## config.mk

```make
export PLATFORM = ihp-sg13g2
export DESIGN_NAME = execute
export DESIGN_NICKNAME = d
export VERILOG_FILES = /design/src/rtl/mips_pkg.sv /design/src/rtl/alu.sv /design/src/rtl/execute.sv
export SDC_FILE = /design/constraint.sdc
export NUM_CORES = 1
export LEC_CHECK = 0
export ABC_AREA = 1
export BUFFER_PORTS_ARGS = -buffer_cell sg13g2_buf_1
export CORE_ASPECT_RATIO = 1.1
export CORE_MARGIN = 25
export CORE_UTILIZATION = 30
export CTS_CLUSTER_SIZE = 4
export DETAILED_ROUTE_END_ITERATION = 10
export SLEW_MARGIN = 0
export SYNTH_ARGS = -nofsm -noshare
export SYNTH_HDL_FRONTEND = slang
export SYNTH_SLANG_ARGS = --single-unit
export TNS_END_PERCENT = 5
```

## constraint.sdc

```tcl
create_clock -name clk -period 3.05 [get_ports clk]
set_input_delay 0.305 -clock clk [delete_from_list [all_inputs] [get_ports clk]]
set_output_delay 0.305 -clock clk [all_outputs]
set_load 0.005 [all_outputs]
```

## src/rtl/mips_pkg.sv

```systemverilog
// Shared encodings for the MIPS pipeline: ALU control codes, funct values,
// ALUOp encodings and bit positions inside the ID/EX control bundles.
package mips_pkg;

    typedef enum logic [3:0] {
        ALU_AND = 4'b0000,
        ALU_OR  = 4'b0001,
        ALU_ADD = 4'b0010,
        ALU_SUB = 4'b0110,
        ALU_SLT = 4'b0111,
        ALU_NOR = 4'b1100,
        ALU_NOP = 4'b1111
    } alu_ctrl_e;

    localparam logic [5:0] FUNCT_ADD = 6'h20;
    localparam logic [5:0] FUNCT_SUB = 6'h22;
    localparam logic [5:0] FUNCT_AND = 6'h24;
    localparam logic [5:0] FUNCT_OR  = 6'h25;
    localparam logic [5:0] FUNCT_NOR = 6'h27;
    localparam logic [5:0] FUNCT_SLT = 6'h2A;

    localparam logic [1:0] ALUOP_ADD   = 2'b00;
    localparam logic [1:0] ALUOP_SUB   = 2'b01;
    localparam logic [1:0] ALUOP_RTYPE = 2'b10;
    localparam logic [1:0] ALUOP_NONE  = 2'b11;

    localparam int WB_REGWRITE  = 1;
    localparam int WB_MEMTOREG  = 0;
    localparam int MEM_BRANCH   = 2;
    localparam int MEM_MEMREAD  = 1;
    localparam int MEM_MEMWRITE = 0;
    localparam int EX_REGDST    = 3;
    localparam int EX_ALUOP_HI  = 2;
    localparam int EX_ALUOP_LO  = 1;
    localparam int EX_ALUSRC    = 0;

    // Anything not recognised (ALUOp 11 or an unknown funct) becomes NOP.
    function automatic alu_ctrl_e alu_control(input logic [1:0] alu_op, input logic [5:0] funct);
        alu_ctrl_e ctrl;
        ctrl = ALU_NOP;
        case (alu_op)
            ALUOP_ADD: ctrl = ALU_ADD;
            ALUOP_SUB: ctrl = ALU_SUB;
            ALUOP_RTYPE: begin
                case (funct)
                    FUNCT_ADD: ctrl = ALU_ADD;
                    FUNCT_SUB: ctrl = ALU_SUB;
                    FUNCT_AND: ctrl = ALU_AND;
                    FUNCT_OR:  ctrl = ALU_OR;
                    FUNCT_NOR: ctrl = ALU_NOR;
                    FUNCT_SLT: ctrl = ALU_SLT;
                    default:   ctrl = ALU_NOP;
                endcase
            end
            default: ctrl = ALU_NOP;
        endcase
        return ctrl;
    endfunction

endpackage

```

## src/rtl/alu.sv

```systemverilog
// Combinational 32-bit ALU; wraps on overflow and reports a zero flag on
// the final result.
module alu
    import mips_pkg::*;
(
    input  logic [31:0] a,
    input  logic [31:0] b,
    input  logic [3:0]  ctrl,
    output logic [31:0] result,
    output logic        zero
);

    always_comb begin
        result = 32'd0;
        case (ctrl)
            ALU_AND: result = a & b;
            ALU_OR:  result = a | b;
            ALU_ADD: result = a + b;
            ALU_SUB: result = a - b;
            ALU_SLT: result = ($signed(a) < $signed(b)) ? 32'd1 : 32'd0;
            ALU_NOR: result = ~(a | b);
            default: result = 32'd0;
        endcase
    end

    assign zero = (result == 32'd0);

endmodule

```

## src/rtl/execute.sv

```systemverilog
// EX stage of the 5-stage MIPS pipeline: ALU control, operand and
// destination muxes, branch-target adder and the EX/MEM pipeline register.
module execute
    import mips_pkg::*;
#(
    parameter int DATA_W = 32,
    parameter int REG_AW = 5
) (
    input  logic              clk,
    input  logic              rst,
    input  logic              stall,
    input  logic              flush,
    input  logic [1:0]        id_ex_wb,
    input  logic [2:0]        id_ex_mem,
    input  logic [3:0]        id_ex_execute,
    input  logic [DATA_W-1:0] id_ex_npc,
    input  logic [DATA_W-1:0] id_ex_readdat1,
    input  logic [DATA_W-1:0] id_ex_readdat2,
    input  logic [DATA_W-1:0] id_ex_sign_ext,
    input  logic [REG_AW-1:0] id_ex_instr_bits_20_16,
    input  logic [REG_AW-1:0] id_ex_instr_bits_15_11,
    output logic [1:0]        ex_mem_wb,
    output logic [2:0]        ex_mem_mem,
    output logic [DATA_W-1:0] ex_mem_add_result,
    output logic              ex_mem_zero,
    output logic [DATA_W-1:0] ex_mem_alu_result,
    output logic [DATA_W-1:0] ex_mem_readdat2,
    output logic [REG_AW-1:0] ex_mem_write_reg
);

    logic [3:0]        alu_ctrl;
    logic [DATA_W-1:0] alu_b;
    logic [DATA_W-1:0] alu_out;
    logic              alu_zero;
    logic [DATA_W-1:0] branch_target;
    logic [REG_AW-1:0] dest_reg;

    assign alu_ctrl = alu_control(id_ex_execute[EX_ALUOP_HI:EX_ALUOP_LO], id_ex_sign_ext[5:0]);
    assign alu_b    = id_ex_execute[EX_ALUSRC] ? id_ex_sign_ext : id_ex_readdat2;
    assign dest_reg = id_ex_execute[EX_REGDST] ? id_ex_instr_bits_15_11 : id_ex_instr_bits_20_16;

    // Word offset: the two top immediate bits fall off the end of the shift.
    assign branch_target = id_ex_npc + {id_ex_sign_ext[DATA_W-3:0], 2'b00};

    alu u_alu (
        .a      (id_ex_readdat1),
        .b      (alu_b),
        .ctrl   (alu_ctrl),
        .result (alu_out),
        .zero   (alu_zero)
    );

    // Flush wins over stall so a bubble can be inserted into a held stage.
    always_ff @(posedge clk or posedge rst) begin
        if (rst) begin
            ex_mem_wb         <= '0;
            ex_mem_mem        <= '0;
            ex_mem_add_result <= '0;
            ex_mem_zero       <= 1'b0;
            ex_mem_alu_result <= '0;
            ex_mem_readdat2   <= '0;
            ex_mem_write_reg  <= '0;
        end else if (flush) begin
            ex_mem_wb         <= '0;
            ex_mem_mem        <= '0;
            ex_mem_add_result <= '0;
            ex_mem_zero       <= 1'b0;
            ex_mem_alu_result <= '0;
            ex_mem_readdat2   <= '0;
            ex_mem_write_reg  <= '0;
        end else if (!stall) begin
            ex_mem_wb         <= id_ex_wb;
            ex_mem_mem        <= id_ex_mem;
            ex_mem_add_result <= branch_target;
            ex_mem_zero       <= alu_zero;
            ex_mem_alu_result <= alu_out;
            ex_mem_readdat2   <= id_ex_readdat2;
            ex_mem_write_reg  <= dest_reg;
        end
    end

endmodule

```

Word level (Yosys, flattened, before mapping)
Cells that the tools add are included.
Storage, ports and cells
  bits in registers: 107
  input port bits: 151
  output and inout port bits: 107
  logic and storage cells: 51
Operators by class
  $add $sub $neg: 3
  magnitude comparators: 1
  equality and inequality tests: 14
  muxes and demuxes: 20
  bitwise operators: 3
  reduce and logical (&&, ||, !) cells: 3
Operators by type and width (count)
  $mux 32: 7
  $pmux 32 s6: 1
  $add 32x32->32: 2
  $eq 6x6->1 const B: 6
  $and 32x32->32: 1
  $logic_not 32->1: 1
  $lt 32x32->1: 1
  $not 32->32: 1
  $or 32x32->32: 1
  $sub 32x32->32: 1
  $pmux 4 s6: 1
  $mux 5: 3
  $pmux 4 s3: 1
  $eq 4x3->1 const B: 2
  $mux 3: 2
  $eq 4x1->1 const B: 1
  $eq 4x2->1 const B: 1
  $eq 4x4->1 const B: 1
  $logic_not 4->1: 1
  $mux 2: 2
  $mux 1: 3
  $eq 2x1->1 const B: 1
  $eq 2x2->1 const B: 1
  $logic_not 2->1: 1
  $ne 2x1->1 const B: 1

Depth between registers and ports, before layout
Gate-level depths: netlist of the first run.
  depth after elaboration: 8
  mapped depth: 60
  mapped depth without buffers: 59

Cells and area by module
Synthesis of the first run repeated with hierarchy kept, for this count alone.
Unflattened totals
  cell total of the unflattened synthesis: 1512
  area, all modules: 16933.0 µm²
By module, submodules not included
  execute: instances 1, cells each 829, area an instance 11085.9 µm², seq. area each 5241.8 µm²
  alu: instances 1, cells each 683, area an instance 5847.0 µm², seq. area each 0.0 µm²

Worst setup path before layout of the first run
OpenSTA, ideal clock, no wires.
  kind: input to register
  from: input port id_ex_execute[0]
  to: register ex_mem_zero
  library setup time: 0.117 ns
  data arrival time: 3.205 ns
  required time: 2.933 ns
  setup slack: -0.273 ns
  stages on the path: 52
  buffers on the path: 1
  path through: buf_16 > nand2_2 > nand3_1 > nand2_2 > nand2_2 > nand2_1 > nand2_2 > nand2_1 > nand2_2 > nand2_2 > nand2_2 > nand2_1 > nand2_2 > nand2_2 > nand2_2 > nand2_1 > nand2_2 > nand2_2 > [... 16 more ...] > nand2_2 > nand2_2 > a21oi_1 > xor2_1 > a21oi_1 > nor2b_1 > nand2_1 > nor3_1 > nand2_2 > nor2_1 > nand3_1 > nor2_1 > nand2_1 > nor2_1 > nand2_2 > nor2b_2 > nand3_1 > nand2_2
On the way
  longest elaborated chain between the ends: 7
  elaborated cells between the ends (all ways): 12
  classes of those cells: add/sub (2); order compare (1); mux (5); bitwise (3); reduce/logical (1)
Ends and longest elaborated chain
  from (decl): line execute.sv:15  | input logic [3:0] id_ex_execute,
  $mux 32 (*): line execute.sv:39  | assign alu_b = id_ex_execute[EX_ALUSRC] ? id_ex_sign_ext : id_ex_readdat2;
  $lt 32x32->1 / $or 32x32->32 (equally long branches): line alu.sv:20, alu.sv:17, alu.sv:21
  $mux 1 / $not 32->32 (equally long branches): line alu.sv:20, alu.sv:21
  $pmux 32 s6 (*): line alu.sv:15  | case (ctrl)
  $logic_not 32->1 (*): line alu.sv:26  | assign zero = (result == 32'd0);
  $mux 1 (*): line execute.sv:71  | end else if (!stall) begin
  $mux 1 (*): line execute.sv:63  | end else if (flush) begin
  to (signal assigned): line execute.sv:75  | ex_mem_zero <= alu_zero;
  to (decl): line execute.sv:25  | output logic ex_mem_zero,
Every way passes the cells marked *; elsewhere a longest branch is shown, timed or not. The select of a mux whose other input is x is not followed.
A chain may end at the register's enable or synchronous reset.

Worst setup path in the final report of the first run
  from: input port id_ex_sign_ext[1]
  to: register ex_mem_add_result[17]
On the way
  longest elaborated chain between the ends: 3
Ends and longest elaborated chain
  from (decl): line execute.sv:19  | input logic [DATA_W-1:0] id_ex_sign_ext,
  $add 32x32->32: line execute.sv:43  | assign branch_target = id_ex_npc + {id_ex_sign_ext[DATA_W-3:0], 2'b00};
  $mux 32: line execute.sv:71
  $mux 32: line execute.sv:63
  to (signal assigned): line execute.sv:74  | ex_mem_add_result <= branch_target;
  to (decl): line execute.sv:24  | output logic [DATA_W-1:0] ex_mem_add_result,
Every way passes these cells. The select of a mux whose other input is x is not followed.

==> results of run 1 <==
worst reg2reg max path: stages (launching register included):
cell and delay [ns]:
dfrbpq_1 0.21, nand2_1 0.09, o21ai_1 0.05
layout make-up:
cell class / count / share of cell area, %
sequential: 107 / 22.5
clock buffer: 17 / 3.21
multi-input combinational: 1061 / 41.1
clock inverter: 5 / 0.117
inverter: 212 / 5.12
timing repair buffer: 860 / 28.0
what timing repair did:
action                                  CTS  global route
gates resized for setup                  45            51
pin swaps                                41            47
setup buffers                           190            42
endpoints found under the setup margin   15            27
power breakdown:
part	total, W	switching, W	internal (W)
logic	0.00110	0.000622	0.000474
clock network	0.00121	0.000420	0.000791
registers	0.00204	0.0000314	0.00201
routing by layer:
metal   track usage, %  vias up  part of all wire, %
Metal1               -     6320                    -
Metal2            23.2     5653                   52
Metal3            13.1      524                   40
Metal4           0.816        6                  7.9
Metal5               0        -                0.040
path summary, 6_finish.rpt:
| path | startpoint | endpoint | depth (start not counted) |
|---|---|---|---|
| max | id_ex_sign_ext[1] | ex_mem_add_result[17]$_DFFE_PP0P_ | 45 |
| min reg2reg | ex_mem_mem[2]$_DFFE_PP0P_ | ex_mem_mem[2]$_DFFE_PP0P_ | 2 |
| max in group asynchronous | rst | ex_mem_wb[1]$_DFFE_PP0P_ | 5 |
| min in group asynchronous | rst | ex_mem_add_result[4]$_DFFE_PP0P_ | 3 |
| min | id_ex_mem[0] | ex_mem_mem[0]$_DFFE_PP0P_ | 3 |
| max reg2reg | ex_mem_alu_result[5]$_DFFE_PP0P_ | ex_mem_alu_result[5]$_DFFE_PP0P_ | 2 |
cells by family after synthesis:
kind of cell,Yosys count,synth area share [%]
xor+xnor,15,1.33
buf+inv,266,11.0
compound gates,277,16.6
simple gates,769,39.1
flops,107,32.0
Yosys cell counts, types with 4 or more instances:
library cell  instances
nor2_2                7
a221oi_1             20
nand2_1             320
or2_1                15
nand3b_1              6
a21oi_2               7
dfrbpq_1            107
nor4_1                4
nand2_2              82
a21o_1                8
nand3_1             106
xnor2_1               9
buf_4                 4
nor3_1                6
o21ai_1             177
xor2_1                6
nand4_1              11
nand2b_1             40
a21oi_1              50
a22oi_1              15
nand2b_2              7
nor2b_1              21
inv_1               209
buf_1                38
nor2_1              137
buf_8                 9
cells in the final DEF (no fill, tap or decap), types with 8 or more instances in the layout:
cell type  count
nand2b_1      39
nand2b_2       8
or2_1         15
xnor2_1        9
nor2b_1       20
nor2_1       130
a21oi_1       42
buf_1        810
buf_2         40
buf_16        20
nand2_2      110
a22oi_1       15
nand3_1      106
a221oi_1      20
o21ai_1      177
a21o_1         8
nand4_1       11
inv_1        207
nor2_2        14
nand2_1      292
a21oi_2       15
dfrbpq_1     107
metrics by stage:
step	TNS, ns	hold WS (ns)	area, um2	instances
finish	-5.72	0.171	23300	2262
detailed placement	-10.15	0.279	20500	2023
floorplan	-0.969	0.274	16400	1434
CTS	-2.63	0.127	22900	2233
global placement	-8.36	0.276	20500	2023
global route	-12.40	0.135	23300	2262
==> impl_metrics.yaml, run 1 <==
status:
  outcome: "finished, violations left"
  violations: "max-fanout violations, negative setup slack"
drt:
  routed_wl_um: 57100
  via_per_inst: 5.53
  ant_nets: 0
  wl_per_cell_um: 25.2
  metal2_length_um: 29600
  drt-initial-drc-count: 792
  wl_metal4_um: 4530
  via_count: 12503
  firstDrtPassIters: 5
  wl_metal3_um: 23000
  drc: 0
timing:
  rsz0062_at_grt: "true"
  hold_viol: 0
  setup_viol_count_final: 19
  max_slew.worst_pin.slew_ns: 0.373
  drv_fanout: 1
  setup_ws_ns: -0.522
  slew_headroom_pct: 85.1
  finClkSkew_ns: 0
  period_needed_ns: 3.57
  fin_crit_sh_pct: 117
  drv_slew: 0
  clock.fmax_mhz: 280
logic_synthesis:
  synth_area_um2: 16400
  synth.distinct_cells: 34
  ys_warn_count: 1
  syn_inst: 1434
  ys.flop_type: "dfrbpq_1"
  synth.area.top_cells: "dfrbpq_1, nand2_1, o21ai_1"
  synth_top_area_cell: "dfrbpq_1"
  ys_seq_area_share_pct: 32.0
  synth_top_cell_area_share_pct: 32.0
  syn_area_per_cell_um2: 11.4
  synth-seq-cells: 107
  syn_nets: 1585
layout:
  multi_input_area_um2: 9590
  seq_area_um2: 5240
  final_util_pct: 43.4
  syn2layout_area_growth_pct: 42.3
  reg.largest.list: "ex_mem_add_result x32, ex_mem_alu_result x32, ex_mem_readdat2 x32"
  num-fill-cells: 3465
  drive_gt1_share_pct: 10.4
  diodes: 0
  finalNetCount: 2410
cts:
  root_buffer: "buf_8"
  cts.clk_slew.worst_paths_ns: 0.03
  cts_sinks: 107
  cts_max_path_buffers: 2
  tritoncts: "built"
  insertion_delay_ns: 0.30
  numCtsBuffers: 17
  postCtsHoldBufs: 0
  htreeDepth: 4
global_routing:
  grt-ovfl-total: 0
  antenna_found_initial: 0
  grt_pass1_vias: 11836
  grt_max_degree: 17
  grt_pass1_wl_um: 83000
  gr-usage-all-layers_pct: 9.02
setup_path:
  critPathMaxFanout: 4
  crit_path_end_kind: "register"
  cp.required_ns: 3.23
  cp.arrival_ns: 3.76
  worstSetupPathType: "in2reg"
  startpoint_type: "input pin"
  crit_path_max_incr_delay_ns: 0.17
  reg2reg_slack_ns: 2.57
  critPathSlowestCell: "o21ai_1"
  critPathBufInv: 25
  critPathMostFrequentCell: "buf_1"
  path_delay_family: "buffers and inverters"
floorplanning:
  ios: 258
  fp.coreArea_um2: 53800
  fp-row-count: 64
  dieArea_um2: 80600
  initial_core_util_pct: 30.5
  die_w_um: 273
  taps: 0
  fp.dieH_um: 295
pwr:
  total_power_w: 0.00435
  p_leak_nw: 2010
  powerDensity_nw_per_um2: 187
  peakVddDrop_v: 0.00408
min_path:
  hold_path_class: "in2reg"
placed_design:
  dp_hpwl_um: 46100
  place_congestion: 0.517
  port_buffers: 257
  dpl_worst_slack_ns: -0.812
run:
  maxCapViolCount: 0
Power figures use the tool's default switching activity.
==> run 2, diff against run 1 <==
--- a/config.mk
+++ b/config.mk
@@ -12,6 +12,7 @@
 export CORE_UTILIZATION = 30
 export CTS_CLUSTER_SIZE = 4
 export DETAILED_ROUTE_END_ITERATION = 10
+export PLACE_DENSITY_LB_ADDON = 0.15
 export SLEW_MARGIN = 0
 export SYNTH_ARGS = -nofsm -noshare
 export SYNTH_HDL_FRONTEND = slang
==> run 2 against run 1 <==
Compared with the run above: the run still ends with max-fanout violations, negative setup slack unresolved; sequential cell count is the same; final cell count shrank 4.3%; core utilization shrank 1.5 points; global-route usage shrank 0.25 points; sequential power is essentially flat; combinational power shrank 9%; critical path depth shrank 6; register-to-register slack is essentially flat; non-clock buffer count shrank 98; sequential share of layout area grew 0.81 points.
==> impl_metrics.yaml, run 2 (synthesis results as in run 1) <==
pwr:
  powerDensity_nw_per_um2: 190
  netSwitchingFraction_pct: 24.6
  p_leak_nw: 2010
  peakVddDrop_v: 0.00474
  p_comb_share_pct: 23.4
  p_switching_w: 0.00105
  p_int_w: 0.00323
  p_clk_share_pct: 29.0
  total_power_w: 0.00429
  power_frac_seq_pct: 47.6
setup_path:
  worstSetupPathType: "in2reg"
  cp.arrival_ns: 3.72
  startpoint_type: "input pin"
  cp.required_ns: 3.25
  critPathMostFrequentCell: "nand3_1"
  critPathMaxFanout: 4
  critPathBufInv: 7
  crit_path_max_incr_delay_ns: 0.22
  path_delay_family: "simple AND/OR/NAND/NOR gates"
  critPathSlowestCell: "or4_1"
  crit_path_end_kind: "register"
global_routing:
  grt_max_degree: 17
  grt-ovfl-total: 0
  grt_pass1_vias: 11404
  antenna_found_initial: 0
  grt_pass1_wl_um: 80200
  gr-usage-all-layers_pct: 8.77
layout:
  reg.largest.list: "ex_mem_add_result x32, ex_mem_alu_result x32, ex_mem_readdat2 x32"
  drive_gt1_share_pct: 9.66
  finalNetCount: 2312
  final_common_cell: "buf_1"
  syn2layout_area_growth_pct: 37.3
  diodes: 0
  num-fill-cells: 3683
  multi_input_area_um2: 9560
  seq_area_um2: 5240
  final_cell_mix: "buf_1, nand2_1, inv_1"
floorplanning:
  ios: 258
  fp.dieH_um: 295
  initial_core_util_pct: 30.5
  taps: 0
  die_w_um: 273
  fp-row-count: 64
  dieArea_um2: 80600
  fp.coreArea_um2: 53800
cts:
  cts_sinks: 107
  tritoncts: "built"
  postCtsHoldBufs: 0
  cts_max_path_buffers: 2
  htreeDepth: 4
  root_buffer: "buf_8"
  numCtsBuffers: 17
  insertion_delay_ns: 0.31
  cts.clk_slew.worst_paths_ns: 0.03
status:
  violations: "max-fanout violations, negative setup slack"
  outcome: "finished, violations left"
min_path:
  hold_path_class: "in2reg"
timing:
  fin_crit_sh_pct: 115
  setup_viol_count_final: 16
  whs_ns: 0.161
  finClkSkew_ns: 0
  rsz0062_at_grt: "true"
  drv_fanout: 1
  clock.fmax_mhz: 284
  hold_viol: 0
  max_slew.worst_pin.slew_ns: 0.295
  setup_ws_ns: -0.467
  fin_setup_tns_ns: -3.21
  slew_headroom_pct: 88.2
  period_needed_ns: 3.52
  drv_slew: 0
placed_design:
  place_congestion: 0.521
  port_buffers: 257
  dp_hpwl_um: 45000
  dpl_worst_slack_ns: -0.880
drt:
  drt-initial-drc-count: 550
  drc: 0
  wl_per_cell_um: 25.4
  firstDrtPassIters: 5
  via_count: 11474
  via_per_inst: 5.30
  ant_nets: 0
  routed_wl_um: 54900
run:
  maxCapViolCount: 0
run 2: tightest hold or removal path, stage by stage:
cell,delay (ns)
buf_1,0.05
inv_1,0.03
o21ai_1,0.06
run 2: through the flow:
stage          cells  utilization (%)  instance area, um2
2_1_floorplan   1434                -               16400
3_3_place_gp    2010             37.9               20400
3_5_place_dp    2010             37.9               20400
4_1_cts         2152             41.3               22200
5_1_grt         2164             41.9               22500
6_report        2164             41.9               22500
run 2: routing by layer:
metal	wire length, um	vias up	share of wire (%)	track usage [%]
Metal1	-	6121	-	-
Metal2	29200	5060	53	21.6
Metal3	23500	287	43	13.8
Metal4	2180	6	4.0	0.392
Metal5	20	-	0.036	0
run 2: layout make-up:
class / instances / area share, %
timing repair buffer: 762 / 25.6
inverter: 212 / 5.27
multi-input combinational: 1061 / 42.4
clock buffer: 17 / 3.33
sequential: 107 / 23.3
clock inverter: 5 / 0.121
run 2: timing repair:
| item | 4_1_cts | 5_1_grt |
|---|---|---|
| pin swaps | 22 | 28 |
| gates resized for setup | 32 | 45 |
| gates cloned | 0 | 0 |
| setup buffers | 120 | 31 |
| endpoints found under the setup margin | 16 | 24 |
run 2: path summary, 6_finish.rpt:
kind / startpoint / to / slack (ns) / depth (start not counted)
setup / recovery: id_ex_sign_ext[4] / ex_mem_zero$_DFFE_PP0P_ / -0.47 / 39
hold / removal: id_ex_wb[1] / ex_mem_wb[1]$_DFFE_PP0P_ / 0.16 / 3
setup reg to reg: ex_mem_alu_result[22]$_DFFE_PP0P_ / ex_mem_alu_result[22]$_DFFE_PP0P_ / 2.57 / 2
hold reg to reg: ex_mem_add_result[29]$_DFFE_PP0P_ / ex_mem_add_result[29]$_DFFE_PP0P_ / 0.28 / 2
max in group asynchronous: rst / ex_mem_alu_result[23]$_DFFE_PP0P_ / 1.89 / 5
min in group asynchronous: rst / ex_mem_add_result[9]$_DFFE_PP0P_ / 0.32 / 2
run 2: power groups by stage:
stage	sequential, W	combinational [W]	clock [W]
after global placement	0.00206	0.000899	0
after global routing	0.00205	0.00113	0.00132
after floorplan	0.00207	0.000517	0
after CTS	0.00204	0.000971	0.00126
final	0.00204	0.00100	0.00124
after detailed placement	0.00206	0.000906	0
==> run 3, diff against run 2 <==
--- a/config.mk
+++ b/config.mk
@@ -13,6 +13,7 @@
 export CTS_CLUSTER_SIZE = 4
 export DETAILED_ROUTE_END_ITERATION = 10
 export PLACE_DENSITY_LB_ADDON = 0.15
+export SKIP_LAST_GASP = 1
 export SLEW_MARGIN = 0
 export SYNTH_ARGS = -nofsm -noshare
 export SYNTH_HDL_FRONTEND = slang
==> run 3 against run 2 <==
Compared with the run above: the run still ends with max-fanout violations, negative setup slack unresolved; maximum frequency grew 0.30%; non-clock buffer count increased by 1; global-route usage barely moved; highest routed layer unchanged.
==> impl_metrics.yaml, run 3 (synthesis results as in run 1) <==
status:
  outcome: "finished, violations left"
  violations: "max-fanout violations, negative setup slack"
layout:
  finalNetCount: 2313
  drive_gt1_share_pct: 8.68
  final_cell_mix: "buf_1, nand2_1, inv_1"
  diodes: 0
  reg.largest.list: "ex_mem_add_result x32, ex_mem_alu_result x32, ex_mem_readdat2 x32"
  syn2layout_area_growth_pct: 36.8
  final_common_cell: "buf_1"
placed_design:
  port_buffers: 257
  place_congestion: 0.521
  dp_hpwl_um: 45000
setup_path:
  cp.arrival_ns: 3.71
  crit_path_end_kind: "register"
  crit_path_max_incr_delay_ns: 0.22
  startpoint_type: "input pin"
  critPathSlowestCell: "or4_1"
  worstSetupPathType: "in2reg"
  critPathMostFrequentCell: "nand3_1"
  critPathMaxFanout: 4
  cp.required_ns: 3.25
cts:
  insertion_delay_ns: 0.31
  cts.clk_slew.worst_paths_ns: 0.03
  tritoncts: "built"
  numCtsBuffers: 17
  htreeDepth: 4
  cts_max_path_buffers: 2
  root_buffer: "buf_8"
  cts_sinks: 107
timing:
  slew_headroom_pct: 87.5
  rsz0062_at_grt: "true"
  hold_viol: 0
  fin_setup_tns_ns: -3.46
  setup_viol_count_final: 16
  setup_ws_ns: -0.457
  max_slew.worst_pin.slew_ns: 0.313
  whs_ns: 0.161
  clock.fmax_mhz: 285
  drv_slew: 0
  finClkSkew_ns: 0
  drv_fanout: 1
  fin_crit_sh_pct: 115
  period_needed_ns: 3.51
floorplanning:
  ios: 258
  dieArea_um2: 80600
  taps: 0
  die_w_um: 273
  fp.coreArea_um2: 53800
  fp.dieH_um: 295
  fp-row-count: 64
  initial_core_util_pct: 30.5
global_routing:
  gr-usage-all-layers_pct: 8.76
  grt_pass1_wl_um: 80100
  grt_max_degree: 17
  antenna_found_initial: 0
  grt_pass1_vias: 11401
  grt-ovfl-total: 0
drt:
  ant_nets: 0
  via_count: 11433
  wl_per_cell_um: 25.4
  routed_wl_um: 54900
  drt-initial-drc-count: 558
  drc: 0
  via_per_inst: 5.28
  firstDrtPassIters: 5
pwr:
  powerDensity_nw_per_um2: 191
  peakVddDrop_v: 0.00472
  p_leak_nw: 2020
min_path:
  hold_path_class: "in2reg"
run:
  maxCapViolCount: 0
==> run 3: path summary, 6_finish.rpt <==
kind                                                    from  cells after the start  slack, ns                                end
max                                        id_ex_sign_ext[4]                     39      -0.46            ex_mem_zero$_DFFE_PP0P_
min                                              id_ex_wb[1]                      3       0.16           ex_mem_wb[1]$_DFFE_PP0P_
max reg2reg                ex_mem_alu_result[22]$_DFFE_PP0P_                      2       2.56  ex_mem_alu_result[22]$_DFFE_PP0P_
min reg2reg                ex_mem_add_result[29]$_DFFE_PP0P_                      2       0.28  ex_mem_add_result[29]$_DFFE_PP0P_
max in group asynchronous                                rst                      5       1.89  ex_mem_alu_result[23]$_DFFE_PP0P_
min in group asynchronous                                rst                      2       0.32   ex_mem_add_result[9]$_DFFE_PP0P_
==> run 3: worst max-delay path, delay by kind of cell <==
kind / cells / cell delay (ns)
AND/OR/NAND/NOR: 31 / 2.65
buffers and inverters: 7 / 0.56
AO/OA/AOI/OAI: 1 / 0.16
==> run 3: final cells by class <==
class / count / area (um2)
Clock buffer: 17 / 749
Timing Repair Buffer: 763 / 5710
Fill cell: 3684 / 31300
Multi-Input combinational cell: 1061 / 9520
Inverter: 212 / 1190
Sequential cell: 107 / 5240
Clock inverter: 5 / 27.2
==> run 3: where the power goes <==
| group | switching [W] | internal (W) |
|---|---|---|
| Combinational | 0.000574 | 0.000417 |
| Sequential | 0.0000288 | 0.00201 |
| Clock | 0.000448 | 0.000793 |
==> run 3: what timing repair did <==
action	in CTS	in global routing
pin swaps	19	25
setup buffers	120	30
gates resized for setup	24	30
setup endpoints to repair	16	24
hold buffers	0	0
cloned	0	0
==> run 3: per-stage QoR <==
stage               power, W  utilization, %  area [um2]  cells  setup WS (ns)
finish               0.00428            41.7       22400   2165         -0.457
global placement     0.00296            37.9       20400   2010         -0.882
CTS                  0.00427            41.2       22200   2152         -0.359
detailed placement   0.00296            37.9       20400   2010         -0.880
floorplan            0.00258               -       16400   1434         -0.245
global route         0.00449            41.7       22400   2165         -0.671
==> run 3: per-layer routing <==
layer / vias to the layer above / share of wire [%] / global-route usage, % / wire, um
Metal1: 6126 / - / - / -
Metal2: 5037 / 54 / 21.6 / 29400
Metal3: 266 / 43 / 13.8 / 23500
Metal4: 4 / 3.6 / 0.371 / 1970
Metal5: - / 0.022 / 0 / 12
